### config.mk
export PLATFORM = asap7
export DESIGN_NAME = uart_tx_mmio
export DESIGN_NICKNAME = d
export VERILOG_FILES = /design/src/rtl/uart_tx_mmio.sv
export SDC_FILE = /design/constraint.sdc
export NUM_CORES = 1
export LEC_CHECK = 0
export BUFFER_PORTS_ARGS = -buffer_cell BUFx3_ASAP7_75t_R
export CORE_UTILIZATION = 40
export CORNER = BC
export CTS_CLUSTER_SIZE = 30
export DETAILED_ROUTE_END_ITERATION = 8
export SETUP_SLACK_MARGIN = 40.0
export SLEW_MARGIN = 20
export SYNTH_ARGS = -nofsm -noshare
export SYNTH_HDL_FRONTEND = slang
export SYNTH_SLANG_ARGS = --single-unit
### constraint.sdc
# times in ps, capacitances in fF
create_clock -name clk24 -period 260 [get_ports clk24]
set_clock_uncertainty 20 [all_clocks]
set_input_delay 13 -clock clk24 [delete_from_list [all_inputs] [get_ports clk24]]
set_output_delay 13 -clock clk24 [all_outputs]
set_load 5 [all_outputs]
### src/rtl/uart_tx_mmio.sv
// uart_tx_mmio: memory-mapped UART transmitter (8N1) fed by a byte FIFO
// Ports: clk24 clock, rst async active-high reset; memory_address / memory_write_value /
// memory_write_sections bus write side; read_value / read_hit registered read port; tx serial line.
module uart_tx_mmio #(
  parameter logic [31:0] BASE_ADDRESS = 32'h80000010,
  parameter int CLKS_PER_BIT = 208,
  parameter int FIFO_DEPTH = 8
) (
  input  logic        clk24,
  input  logic        rst,
  input  logic [31:0] memory_address,
  input  logic [31:0] memory_write_value,
  input  logic [2:0]  memory_write_sections,
  output logic [31:0] read_value,
  output logic        read_hit,
  output logic        tx
);
  localparam int AW = $clog2(FIFO_DEPTH);
  localparam int BW = $clog2(CLKS_PER_BIT);
  localparam logic [31:0] STATUS_ADDRESS = BASE_ADDRESS + 32'd4;
  localparam logic [BW-1:0] BAUD_LAST = BW'(CLKS_PER_BIT - 1);
  localparam logic [AW:0] DEPTH = (AW+1)'(FIFO_DEPTH);
  typedef enum logic [1:0] {IDLE, START, DATA, STOP} state_t;
  state_t r_state, w_state_nxt;
  logic [7:0] r_fifo [FIFO_DEPTH];
  logic [AW:0] r_wr_ptr, r_rd_ptr, w_count;
  logic [BW-1:0] r_baud, w_baud_nxt;
  logic [2:0] r_bit, w_bit_nxt;
  logic [7:0] r_shift, w_shift_nxt;
  logic [31:0] r_read_value, w_status;
  logic [3:0] w_cnt4;
  logic r_read_hit, r_ovf, r_tx, w_tx_nxt, w_pop, w_push, w_full, w_empty;
  logic w_data_sel, w_stat_sel, w_data_wr, w_clr, w_baud_end, w_unused;
  assign w_unused = &{1'b0, memory_address[1:0], memory_write_value[31:8], memory_write_sections[2:1]};
  assign w_data_sel = memory_address[31:2] == BASE_ADDRESS[31:2];
  assign w_stat_sel = memory_address[31:2] == STATUS_ADDRESS[31:2];
  assign w_data_wr = w_data_sel & memory_write_sections[0];
  assign w_clr = w_stat_sel & memory_write_sections[0] & memory_write_value[2];
  // Pointer MSB separates full from empty; fullness is taken before any same-cycle pop.
  assign w_count = r_wr_ptr - r_rd_ptr;
  assign w_empty = r_wr_ptr == r_rd_ptr;
  assign w_full = w_count == DEPTH;
  assign w_push = w_data_wr & ~w_full;
  assign w_cnt4 = (32'(w_count) > 32'd15) ? 4'hF : 4'(w_count);
  assign w_status = {24'h0, w_cnt4, w_empty, r_ovf, r_state != IDLE, w_full};
  assign w_baud_end = r_baud == BAUD_LAST;
  always_comb begin
    w_state_nxt = r_state;
    w_baud_nxt = (r_state == IDLE || w_baud_end) ? '0 : r_baud + 1'b1;
    w_bit_nxt = r_bit;
    w_shift_nxt = r_shift;
    w_pop = 1'b0;
    case (r_state)
      IDLE: if (!w_empty) begin
        w_pop = 1'b1;
        w_shift_nxt = r_fifo[r_rd_ptr[AW-1:0]];
        w_bit_nxt = '0;
        w_state_nxt = START;
      end
      START: if (w_baud_end) w_state_nxt = DATA;
      DATA: if (w_baud_end) begin
        w_shift_nxt = r_shift >> 1;
        w_bit_nxt = r_bit + 1'b1;
        w_state_nxt = (r_bit == 3'd7) ? STOP : DATA;
      end
      STOP: if (w_baud_end) w_state_nxt = IDLE;
      default: w_state_nxt = IDLE;
    endcase
    // tx is registered from the next-state view so the line lines up with the state it belongs to.
    w_tx_nxt = (w_state_nxt == START) ? 1'b0 : (w_state_nxt == DATA) ? w_shift_nxt[0] : 1'b1;
  end
  always_ff @(posedge clk24 or posedge rst)
    if (rst) begin
      r_state <= IDLE;
      r_baud <= '0;
      r_bit <= '0;
      r_shift <= '0;
      r_tx <= 1'b1;
      r_wr_ptr <= '0;
      r_rd_ptr <= '0;
      r_ovf <= 1'b0;
      r_read_value <= '0;
      r_read_hit <= 1'b0;
    end else begin
      r_state <= w_state_nxt;
      r_baud <= w_baud_nxt;
      r_bit <= w_bit_nxt;
      r_shift <= w_shift_nxt;
      r_tx <= w_tx_nxt;
      r_wr_ptr <= r_wr_ptr + (AW+1)'(w_push);
      r_rd_ptr <= r_rd_ptr + (AW+1)'(w_pop);
      r_ovf <= (w_data_wr & w_full) ? 1'b1 : w_clr ? 1'b0 : r_ovf;
      r_read_value <= w_stat_sel ? w_status : '0;
      r_read_hit <= w_data_sel | w_stat_sel;
    end
  always_ff @(posedge clk24)
    if (w_push) r_fifo[r_wr_ptr[AW-1:0]] <= memory_write_value[7:0];
  assign read_value = r_read_value;
  assign read_hit = r_read_hit;
  assign tx = r_tx;
endmodule

Yosys cells after proc, flatten, opt, wreduce, memory -nomap -nowiden
Memory sizes are Yosys's and may differ from the RTL's.
Cells that the tools add are included.
{"block": "totals", "input_bits": 69, "latchBits": 0, "register_bits": 40, "mem_bits_ro": 0, "elab_cells": 65, "out_inout_bits": 34, "n_memories": 1, "ramBits": 64}
{"memory": "r_fifo", "depth": 8, "word_bits": 8, "rd": 1, "rd_clocked_by_memory_dff": 0, "wr": 1, "line": "25", "text": "logic [7:0] r_fifo [FIFO_DEPTH];"}
{"block": "classes", "mul": 0, "bitwise_logic": 7, "shift": 0, "div_mod_pow": 0, "magnitude_cmp": 0, "muxes": 22, "n_eq_ne": 13, "n_addsub": 5, "n_reduce_logical": 6}
{"op": "30-bit equality test (second input constant)", "n": 2}
{"op": "8-bit 2-to-1 mux", "n": 4}
{"op": "8-bit one-hot mux with 2 select lines", "n": 1}
{"op": "1-bit 2-to-1 mux", "n": 9}
{"op": "4-bit by 1-bit adder with 4-bit output", "n": 2}
{"op": "8-bit by 1-bit adder with 8-bit output (second input constant)", "n": 1}
{"op": "8-bit equality test (second input constant)", "n": 1}
{"op": "2-bit 2-to-1 mux", "n": 4}
{"op": "2-bit one-hot mux with 4 select lines", "n": 1}
{"op": "2-bit equality test (second input constant)", "n": 3}
{"op": "3-bit 2-to-1 mux", "n": 2}
{"op": "3-bit one-hot mux with 2 select lines", "n": 1}
{"op": "2-bit nonzero test", "n": 3}
{"op": "1-bit bitwise AND", "n": 5}
{"op": "2-bit by 1-bit equality test with 1-bit output (second input constant)", "n": 2}
{"op": "4-bit equality test", "n": 1}
{"op": "4-bit equality test (second input constant)", "n": 1}
{"op": "2-bit inequality test (second input constant)", "n": 2}
{"op": "4-bit subtractor", "n": 1}
{"op": "3-bit by 1-bit adder with 3-bit output (second input constant)", "n": 1}
{"op": "3-bit equality test (second input constant)", "n": 1}
{"op": "3-bit AND reduction", "n": 1}
{"op": "2-bit zero test", "n": 1}
{"op": "1-bit logical OR", "n": 1}
{"op": "other kinds (2)", "n": 2}

Logic depth before layout (Yosys ltp)
Gate-level depths: netlist of the first run.
{"block": "depth", "ltp_word": 7, "ltp_mapped": 10, "depth_no_buf": 7}

Least setup slack after synthesis of the first run
Ideal clock, no wire load.
{"block": "synth_path", "kind": "reg-to-reg", "startpoint": "reg r_rd_ptr[1]", "endpoint": "mem r_fifo[0][6]", "synth_period_minus_slack_ps": 295.6, "arrival_ps": 261.3, "setup_time_ps": 14.3, "setup_slack_ps": -35.6, "stages_incl_launch_ff": 11, "required_ps": 225.7, "cell_sequence": "DFFASRHQNx1 -> BUFx2 -> INVx1 -> BUFx2 -> FAx1 -> XNOR2x2 -> AND3x1 -> BUFx2 -> BUFx2 -> AOI211x1 -> AOI21x1"}
{"block": "synth_between", "elab_chain_cells": 6}
{"element": "start, declared", "line": "26", "text": "logic [AW:0] r_wr_ptr, r_rd_ptr, w_count;"}
{"element": "start signal, assigned", "line": "91", "text": "r_rd_ptr <= r_rd_ptr + (AW+1)'(w_pop);"}
{"element": "4-bit subtractor", "line": "40", "text": "assign w_count = r_wr_ptr - r_rd_ptr;"}
{"element": "4-bit equality test", "line": "42", "text": "assign w_full = w_count == DEPTH;"}
{"element": "1-bit inverter", "line": "43", "text": "assign w_push = w_data_wr & ~w_full;"}
{"element": "1-bit bitwise AND", "line": "43"}
{"element": "1-bit 2-to-1 mux", "line": "97", "text": "if (w_push) r_fifo[r_wr_ptr[AW-1:0]] <= memory_write_value[7:0];"}
{"element": "1-bit 2-to-1 mux (implied by the code)", "line": "97"}
{"element": "end, declared", "line": "25"}
Every way passes these cells.

Worst setup path in the final report of the first run
{"block": "layout_path", "startpoint": "reg r_rd_ptr[2]", "endpoint": "mem r_fifo[2][7]"}
Same word-level chain as after synthesis.

==> results of run 1 <==
kinds of logic after synthesis:
kind of cell             after synthesis  synth area share [%]
flip-flops                           104                  39.7
other                                  2                 0.103
XOR/XNOR                              18                  3.38
AND/OR/NAND/NOR                      127                  13.5
AO/OA/AOI/OAI                        207                  32.0
adder cells (fa/ha/maj)                1                 0.239
buffers and inverters                140                  11.0
area by class of cell:
type | instances | area (sq um)
repair buffers | 191 | 18.8
inverters | 58 | 2.62
clock inverters | 3 | 0.306
clock buffers | 13 | 2.06
multi-input cells | 355 | 42.8
flip-flops and latches | 104 | 33.8
tie cells | 64 | 2.80
well taps | 106 | 3.09
fillers | 1035 | 102
synthesized netlist by cell type, drive strengths merged, types with 5 or more instances:
| master | number |
|---|---|
| DFFHQN | 64 |
| INV | 58 |
| XNOR2 | 13 |
| XOR2 | 5 |
| AND2 | 17 |
| DFFASRHQN | 40 |
| AO21 | 25 |
| NAND2 | 33 |
| AND3 | 11 |
| OR3 | 21 |
| OAI21 | 6 |
| AOI21 | 67 |
| OR2 | 10 |
| NOR2 | 15 |
| AOI211 | 65 |
| BUF | 82 |
| OA211 | 29 |
| OA21 | 7 |
| OR4 | 17 |
per-layer routing:
layer / wire [microns] / global-route usage (%) / vias up
M1: - / - / 2348
M2: 702 / 18.4 / 3380
M3: 928 / 16.7 / 326
M4: 140 / 2.10 / 65
M5: 63 / 2.18 / 0
M6: 0 / 0 / 0
M7: 0 / 0 / -
worst paths after layout:
path | endpoint | slack [ps] | cells after the start
hold reg to reg | r_fifo[6][1] | 16 | 1
min in group asynchronous | r_state[0] | 7 | 7
setup reg to reg | r_fifo[2][7] | 11 | 8
max in group asynchronous | r_shift[6] | 184 | 7
hold / removal | r_fifo[0][2] | 2 | 6
setup / recovery | r_fifo[2][7] | 11 | 8
per-stage QoR:
| stage | utilization [%] | setup slack (ps) | std cells |
|---|---|---|---|
| after CTS | 50.6 | 13.6 | 886 |
| after global routing | 51.2 | 6.10 | 894 |
| final | 51.2 | 11.3 | 894 |
| after global placement | 45.2 | 5.70 | 785 |
| after floorplan | - | 14.2 | 661 |
| after detailed placement | 45.2 | 4.90 | 785 |
state kept, by name (all words and copies together) (netlist names):
signal / cells
r_shift: 8
r_rd_ptr: 4
tx: 1
read_value: 8
r_state: 2
r_wr_ptr: 4
r_fifo: 64
read_hit: 1
r_ovf: 1
r_bit: 3
r_baud: 8
power groups by stage:
stage               clock network, mW  logic (mW)  registers, mW
finish                          0.437      0.0712          0.518
global route                    0.456      0.0745          0.518
CTS                             0.441      0.0708          0.518
detailed placement                  0      0.0559          0.539
global placement                    0      0.0556          0.539
floorplan                           0      0.0437          0.540
tightest hold or removal path, delay by kind of cell:
kind            cells  cell delay, ps
buf+inv             4              55
compound gates      2              18
what timing repair did:
| item | CTS | global route |
|---|---|---|
| pin swaps | 18 | 25 |
| resized for setup | 36 | 13 |
| hold buffers | 50 | 0 |
| endpoints found under the hold margin | 92 | 0 |
| setup buffers | 30 | 6 |
| setup endpoints to repair | 88 | 87 |
| gates cloned | 5 | 2 |
==> impl_metrics.tcl, run 1 <==
set metrics [dict create \
    whs_ps 2.09 \
    cts_tree "done" \
    seqPwrFrac_pct 50.5 \
    finalHoldViolCount 0 \
    intPower_mw 0.764 \
    dpl-instance-area_sq_um 94.0 \
    clock-sinks 104 \
    worst_setup_path_start_kind "flop" \
    switching_share_pct 25.5 \
    cap_violations 0 \
    first_global_vias 5768 \
    post_drt_wl_per_cell_microns 2.05 \
    vias 6119 \
    hp-start "memory_write_value[2]" \
    cp_slowest_stage_delay_ps 56 \
    dieArea_sq_um 276 \
    crit_type "reg2reg" \
    synth_area_sq_um 85.3 \
    detail_route.first_pass.iterations 4 \
    clk-insertion-delay-late_ps 51 \
    total_power_mw 1.03 \
    port_buffers 50 \
    vias_per_cell 6.84 \
    final_area_sq_um 106 \
    fp.dieW_microns 16.6 \
    grt_setup_unrepaired "yes" \
    yosys-top-cells-area "DFFHQNx1 (22%), DFFASRHQNx1 (18%), AOI211x1 (13%)" \
    areaGrowthSynthToFinish_pct 24.7 \
    final_common_cell "BUFx3" \
    finalSetupViolCount 0 \
    power.density_nw_per_um2 9650 \
    netlist.area_leader.share_pct 21.9 \
    wirelength_mm 1.83 \
    cts_buffer_depth 2 \
    rows 53 \
    ios 103 \
    route.detailed.drc 0 \
    async_reset_ff_share_pct 38.5 \
    track_usage_pct 8.11 \
    clkPwrFrac_pct 42.6 \
    fmax_ghz 4.02 \
    outcome "completed" \
    grt_pass1_wl_mm 2.88 \
    synth_ff_type "DFFHQNx1" \
    avgSynthCellArea_sq_um 0.142 \
    maxSlewViolCount 0 \
    min_period_over_period_pct 95.7 \
    grt_overflow 0 \
    hold_class "in2reg" \
    worstPathArrival_ps 269 \
    ant_nets 0 \
    rr_startpoint "r_rd_ptr[2]" \
    cp-startpoint "r_rd_ptr[2]" \
    synth-seq-cells 104 \
    yosys_warnings 1 \
    vdd_drop_max_mv 4.62 \
    gp_congestion 0.557 \
    cp_slowest_cell "DFFASRHQNx1" \
    p_comb_share_pct 6.9 \
    period_needed_ps 249 \
    max-slew-margin-rel_pct 82.8 \
    start_util_pct 41.0 \
    yosys.area.top_type "DFFHQNx1" \
    ys_seq_area_share_pct 39.7 \
    clockRootBuffer "BUFx4" \
    final_cell_mix "BUFx3 (111), AOI21x1 (67), AOI211x1 (65)" \
    leakagePower_nw 74.1 \
    place.detailed.hpwl_mm 1.25 \
    antenna-diode-count 0 \
    final_nets 853 \
    path_clk_slew_ps 23 \
    grt_max_degree 35 \
    layout-drive-gt1-share_pct 38.6 \
    cp_max_fo 6 \
    crit_chain "BUFx3 -> XNOR2x2 -> XNOR2x2 -> AND3x4 -> BUFx6f -> AO21x1 -> BUFx6f -> AOI21x1" \
    worstSetupEndpointType "flop" \
    cts-buffers-inserted 9 \
    tns_ps 0 \
    worstMarginPinSlew_ps 55.1 \
    die_h_microns 16.6 \
    critPathTopFamily "flip-flops" \
    synthCells 599 \
    p_sw_mw 0.262 \
    drt_iter0_markers 86 \
    path_buf_inv 3 \
    yosysUniqueCellTypes 34 \
    required_ps 281 \
    h-tree-depth 3 \
    core_area_sq_um 208 \
]
Note: power is estimated with default switching activity, not from simulation.
==> run 2: changes to the inputs <==
REMOVE_ABC_BUFFERS = 1   (was not set)
==> run 2 against run 1 <==
Net effect: die area did not move; maximum frequency up 0.77%; final area is 0.38% lower; clock power fell by 15%; flip-flop and latch count is the same; register-to-register slack better by 2 ps; utilization is 0.20 points lower; worst setup slack better by 1.9 ps; critical endpoint is now r_fifo[0][2].
==> impl_metrics.tcl, run 2 (synthesized netlist as in run 1, its figures left out) <==
set metrics [dict create \
    grt_overflow 0 \
    post_drt_wl_per_cell_microns 2.02 \
    cts_buffer_depth 2 \
    period_needed_ps 247 \
    clockRootBuffer "BUFx4" \
    final_common_cell "BUFx3" \
    route.detailed.drc 0 \
    reg2reg_to "r_fifo[0][2]" \
    fmax_ghz 4.05 \
    areaGrowthSynthToFinish_pct 24.2 \
    place.detailed.hpwl_mm 1.27 \
    cp_slowest_cell "DFFASRHQNx1" \
    clock-sinks 104 \
    final_nets 856 \
    min_period_over_period_pct 94.9 \
    dpl-instance-area_sq_um 95.2 \
    cp_slowest_stage_delay_ps 55 \
    worst_setup_path_start_kind "flop" \
    h-tree-depth 3 \
    vias 6166 \
    maxSlewViolCount 0 \
    ant_nets 0 \
    first_global_vias 5840 \
    tns_ps 0 \
    r2r.worst_path.cells 8 \
    largest_reg_flops 64 \
    finalHoldViolCount 0 \
    path_common_cell "BUFx6f" \
    cts-buffers-inserted 9 \
    r2r_slack_ps 13 \
    wirelength_mm 1.81 \
    grt_setup_unrepaired "yes" \
    worstSetupEndpointType "flop" \
    fill_cells 1040 \
    start_util_pct 41.0 \
    gp_congestion 0.575 \
    track_usage_pct 8.07 \
    power.density_nw_per_um2 9060 \
    crit_type "reg2reg" \
    required_ps 281 \
    layout-drive-gt1-share_pct 38.7 \
    critPathTopFamily "flip-flops" \
    rows 53 \
    die_h_microns 16.6 \
    whs_ps 0.0875 \
    outcome "completed" \
    port_buffers 50 \
    final_area_sq_um 106 \
    drt_iter0_markers 101 \
    path_clk_slew_ps 22 \
    path_buf_inv 3 \
    crit_chain "BUFx3 -> FAx1 -> XNOR2x2 -> AND3x4 -> BUFx6f -> AO21x2 -> BUFx6f -> AOI21x1" \
    fp.dieW_microns 16.6 \
    finalSetupViolCount 0 \
    hold_class "in2async" \
    worstPathArrival_ps 268 \
    vias_per_cell 6.88 \
    final_cell_mix "BUFx3 (110), AOI21x1 (67), AOI211x1 (65)" \
    dieArea_sq_um 276 \
    worstMarginPinSlew_ps 61.1 \
    total_power_mw 0.959 \
    cts_tree "done" \
    ios 103 \
    leakagePower_nw 73.7 \
    cap_violations 0 \
    vdd_drop_max_mv 3.63 \
    antenna-diode-count 0 \
    core_area_sq_um 208 \
    grt_max_degree 28 \
    max-slew-margin-rel_pct 80.9 \
    rr_startpoint "r_wr_ptr[1]" \
    clk-insertion-delay-late_ps 51 \
    detail_route.first_pass.iterations 4 \
    cp_max_fo 7 \
    grt_pass1_wl_mm 2.87 \
]
## run 2: how the worst max path moves through the flow
stage	slack, ps	cells after the start	to	startpoint
CTS	16	8	r_fifo[3][1]	r_wr_ptr[1]
floorplan	-317	7	r_wr_ptr[3]	r_rd_ptr[0]
global placement	4	7	r_fifo[4][5]	r_wr_ptr[1]
finish	13	8	r_fifo[0][2]	r_wr_ptr[1]
global route	8	8	r_fifo[7][7]	r_wr_ptr[1]
detailed placement	3	7	r_fifo[5][5]	r_wr_ptr[1]
## run 2: final cells by class
class                   count  area [sq um]  share of cell area, %
clock buffers              12          1.59                   1.50
tie cells                  64          2.80                   2.64
repair buffers            196          19.4                   18.3
flip-flops and latches    104          33.8                   31.9
multi-input cells         353          42.4                   40.0
inverters                  58          2.58                   2.44
clock inverters             3         0.277                  0.261
well taps                 106          3.09                   2.92
## run 2: per-stage QoR
stage | cells | utilization, % | setup WS, ps
after global placement | 794 | 45.8 | 4.17
final | 896 | 51.0 | 13.2
after floorplan | 579 | - | -317
after global routing | 896 | 51.0 | 8.37
after CTS | 895 | 50.9 | 16.4
after detailed placement | 794 | 45.8 | 3.46
## run 2: repair_timing
action	CTS	global route
setup endpoints to repair	88	86
cloned	4	0
resized for setup	34	1
pin swaps	13	8
endpoints found under the hold margin	89	0
hold buffers	50	0
setup buffers	32	1
## run 2: report_power, final
group	total [mW]	internal (mW)	switching [mW]
Combinational	0.0704	0.0283	0.0421
Sequential	0.518	0.518	0.00000000153
Clock	0.371	0.163	0.208
## run 2: tightest hold or removal path, stage by stage
cell and delay, ps:
BUFx2 10, BUFx2 12, BUFx3 11, BUFx2 12, INVx1 8, BUFx2 28
## run 2: routing by layer
layer	vias up	track usage (%)	wire, microns
M1	2350	-	-
M2	3442	18.2	714
M3	303	16.5	908
M4	71	2.24	122
M5	0	2.33	67
M6	0	0	0
M7	-	0	0
==> run 3: changes to the inputs <==
clock period = 280 ps   (was 260 ps; I/O delays follow)
==> run 3 against run 2 <==
Net effect: critical path depth decreased by 1; non-clock buffer count decreased by 17; critical path type unchanged; clock-buffer cell count unchanged; power decreased by 4.2%; sequential power decreased by 7.1%; via count decreased by 2.9%; sequential share of layout area increased by 0.43 points; worst setup slack improved by 20 ps.
==> impl_metrics.tcl, run 3 (synthesized netlist as in run 1, its figures left out) <==
set metrics [dict create \
    outcome "completed" \
    core_area_sq_um 208 \
    grt_overflow 0 \
    wl_m2_microns 691 \
    cts_buffer_depth 2 \
    cp_max_fo 11 \
    place.detailed.hpwl_mm 1.25 \
    whs_ps 1.16 \
    r2r_slack_ps 33 \
    path_clk_slew_ps 24 \
    required_ps 300 \
    crit_chain "OA211x2 -> AO221x1 -> XNOR2x2 -> BUFx6f -> BUFx6f -> AOI211x1 -> AOI21x1" \
    rr_startpoint "r_wr_ptr[1]" \
    pre_cts_ws_ps 8.16 \
    port_buffers 50 \
    fill_cells 1027 \
    gp_congestion 0.567 \
    maxSlewViolCount 0 \
    grt_pass1_wl_mm 2.83 \
    clock-sinks 104 \
    first_global_vias 5803 \
    grt_max_degree 39 \
    rows 53 \
    start_util_pct 41.0 \
    holdPathEnd "r_fifo[0][1]" \
    cts-buffers-inserted 9 \
    reg2reg_to "r_fifo[6][4]" \
    vias_per_cell 6.81 \
    critPathTopFamily "compound AO/OA/AOI/OAI gates" \
    vias 5990 \
    hp-start "memory_write_value[1]" \
    min_period_over_period_pct 88.2 \
    ios 103 \
    final_util_pct 50.3 \
    routed-wl-m3_microns 882 \
    cts_tree "done" \
    largest_reg_flops 64 \
    leakagePower_nw 70.9 \
    antenna-diode-count 0 \
    cp_slowest_cell "DFFASRHQNx1" \
    layout-drive-gt1-share_pct 37.6 \
    wirelength_mm 1.78 \
    track_usage_pct 7.87 \
    dieArea_sq_um 276 \
    hold_class "in2reg" \
    vdd_drop_max_mv 3.64 \
    r2r.worst_path.cells 7 \
    clockRootBuffer "BUFx4" \
    min_path_cells 6 \
    post_drt_wl_per_cell_microns 2.03 \
    final_common_cell "BUFx3" \
    die_h_microns 16.6 \
    power.density_nw_per_um2 8790 \
    worstMarginPinSlew_ps 68.0 \
    cp_slowest_stage_delay_ps 55 \
    areaGrowthSynthToFinish_pct 22.5 \
    route.detailed.drc 0 \
    wl_m4_microns 140 \
    finalSetupViolCount 0 \
    h-tree-depth 3 \
    drt_iter0_markers 130 \
    cp-startpoint "r_wr_ptr[1]" \
    clk-insertion-delay-late_ps 51 \
    fmax_ghz 4.05 \
    detail_route.first_pass.iterations 4 \
    worstSetupEndpointType "flop" \
    finalHoldViolCount 0 \
    ant_nets 0 \
    period_needed_ps 247 \
    crit_type "reg2reg" \
    grt_setup_unrepaired "yes" \
    cap_violations 0 \
    path_buf_inv 2 \
    final_cell_mix "BUFx3 (102), AOI21x1 (67), AOI211x1 (65)" \
    path_common_cell "BUFx6f" \
    max-slew-margin-rel_pct 78.8 \
    fp.dieW_microns 16.6 \
    worstPathArrival_ps 267 \
    final_nets 839 \
    worst_setup_path_start_kind "flop" \
    post-route-worst-setup-slack_ps 33.0 \
]
run 3: cell types whose count changed in the layout (fill, tap and decap cells not counted), moves of 2 or more:
cell / change
AO21x1: -2
AO21x2: +2
BUFx12f: +4
BUFx2: -2
BUFx3: -8
BUFx4f: -2
BUFx6f: -8
NOR2x1: +2
NOR2x2: -2
run 3: per-layer routing:
layer / part of all wire (%) / GRT usage, %
M2: 39 / 17.6
M3: 49 / 15.9
M6: 0 / 0.0227
M7: 0.17 / 0.103
M4: 7.9 / 2.64
M5: 3.6 / 2.02
run 3: stage by stage:
stage,power [mW],setup TNS (ps),instance area (sq um),cells
final,0.919,0,105,880
after floorplan,0.525,-19751,81.2,579
after CTS,0.921,0,103,872
after global routing,0.940,0,105,880
after detailed placement,0.552,0,93.2,779
after global placement,0.551,0,93.2,779
run 3: worst max-delay path by stage:
stage / endpoint / slack, ps / cells past startpoint
final: r_fifo[6][4] / 33 / 7
after global placement: r_fifo[6][1] / 9 / 7
after CTS: r_rd_ptr[3] / 34 / 7
after detailed placement: r_fifo[5][1] / 8 / 7
after global routing: r_fifo[7][1] / 28 / 9
after floorplan: r_wr_ptr[3] / -297 / 7
run 3: cell type report:
cell class | count | area [sq um] | area share [%]
inverters | 58 | 2.58 | 2.47
repair buffers | 179 | 17.6 | 16.8
well taps | 106 | 3.09 | 2.96
flip-flops and latches | 104 | 33.8 | 32.4
clock inverters | 4 | 0.569 | 0.544
multi-input cells | 353 | 42.3 | 40.5
tie cells | 64 | 2.80 | 2.68
clock buffers | 12 | 1.74 | 1.66
run 3: worst register-to-register path: cells and delay by family, from the launching register on:
family,cells,stage delay [ps]
buffers and inverters,2,41
AO/OA/AOI/OAI,4,93
XOR/XNOR,1,29
flip-flops,1,55
run 3: what timing repair did:
action	4_1_cts	5_1_grt
setup endpoints to repair	80	82
hold buffers	49	0
endpoints found under the hold margin	92	0
setup buffers	26	7
pin swaps	22	48
gates cloned	2	1
gates resized for setup	32	10
run 3: power by group:
part           switching (mW)  total [mW]  leakage [nW]  internal [mW]
Clock                   0.202       0.373          1.77          0.171
Sequential      0.00000000141       0.481          12.3          0.481
Combinational          0.0390      0.0649          56.8         0.0258
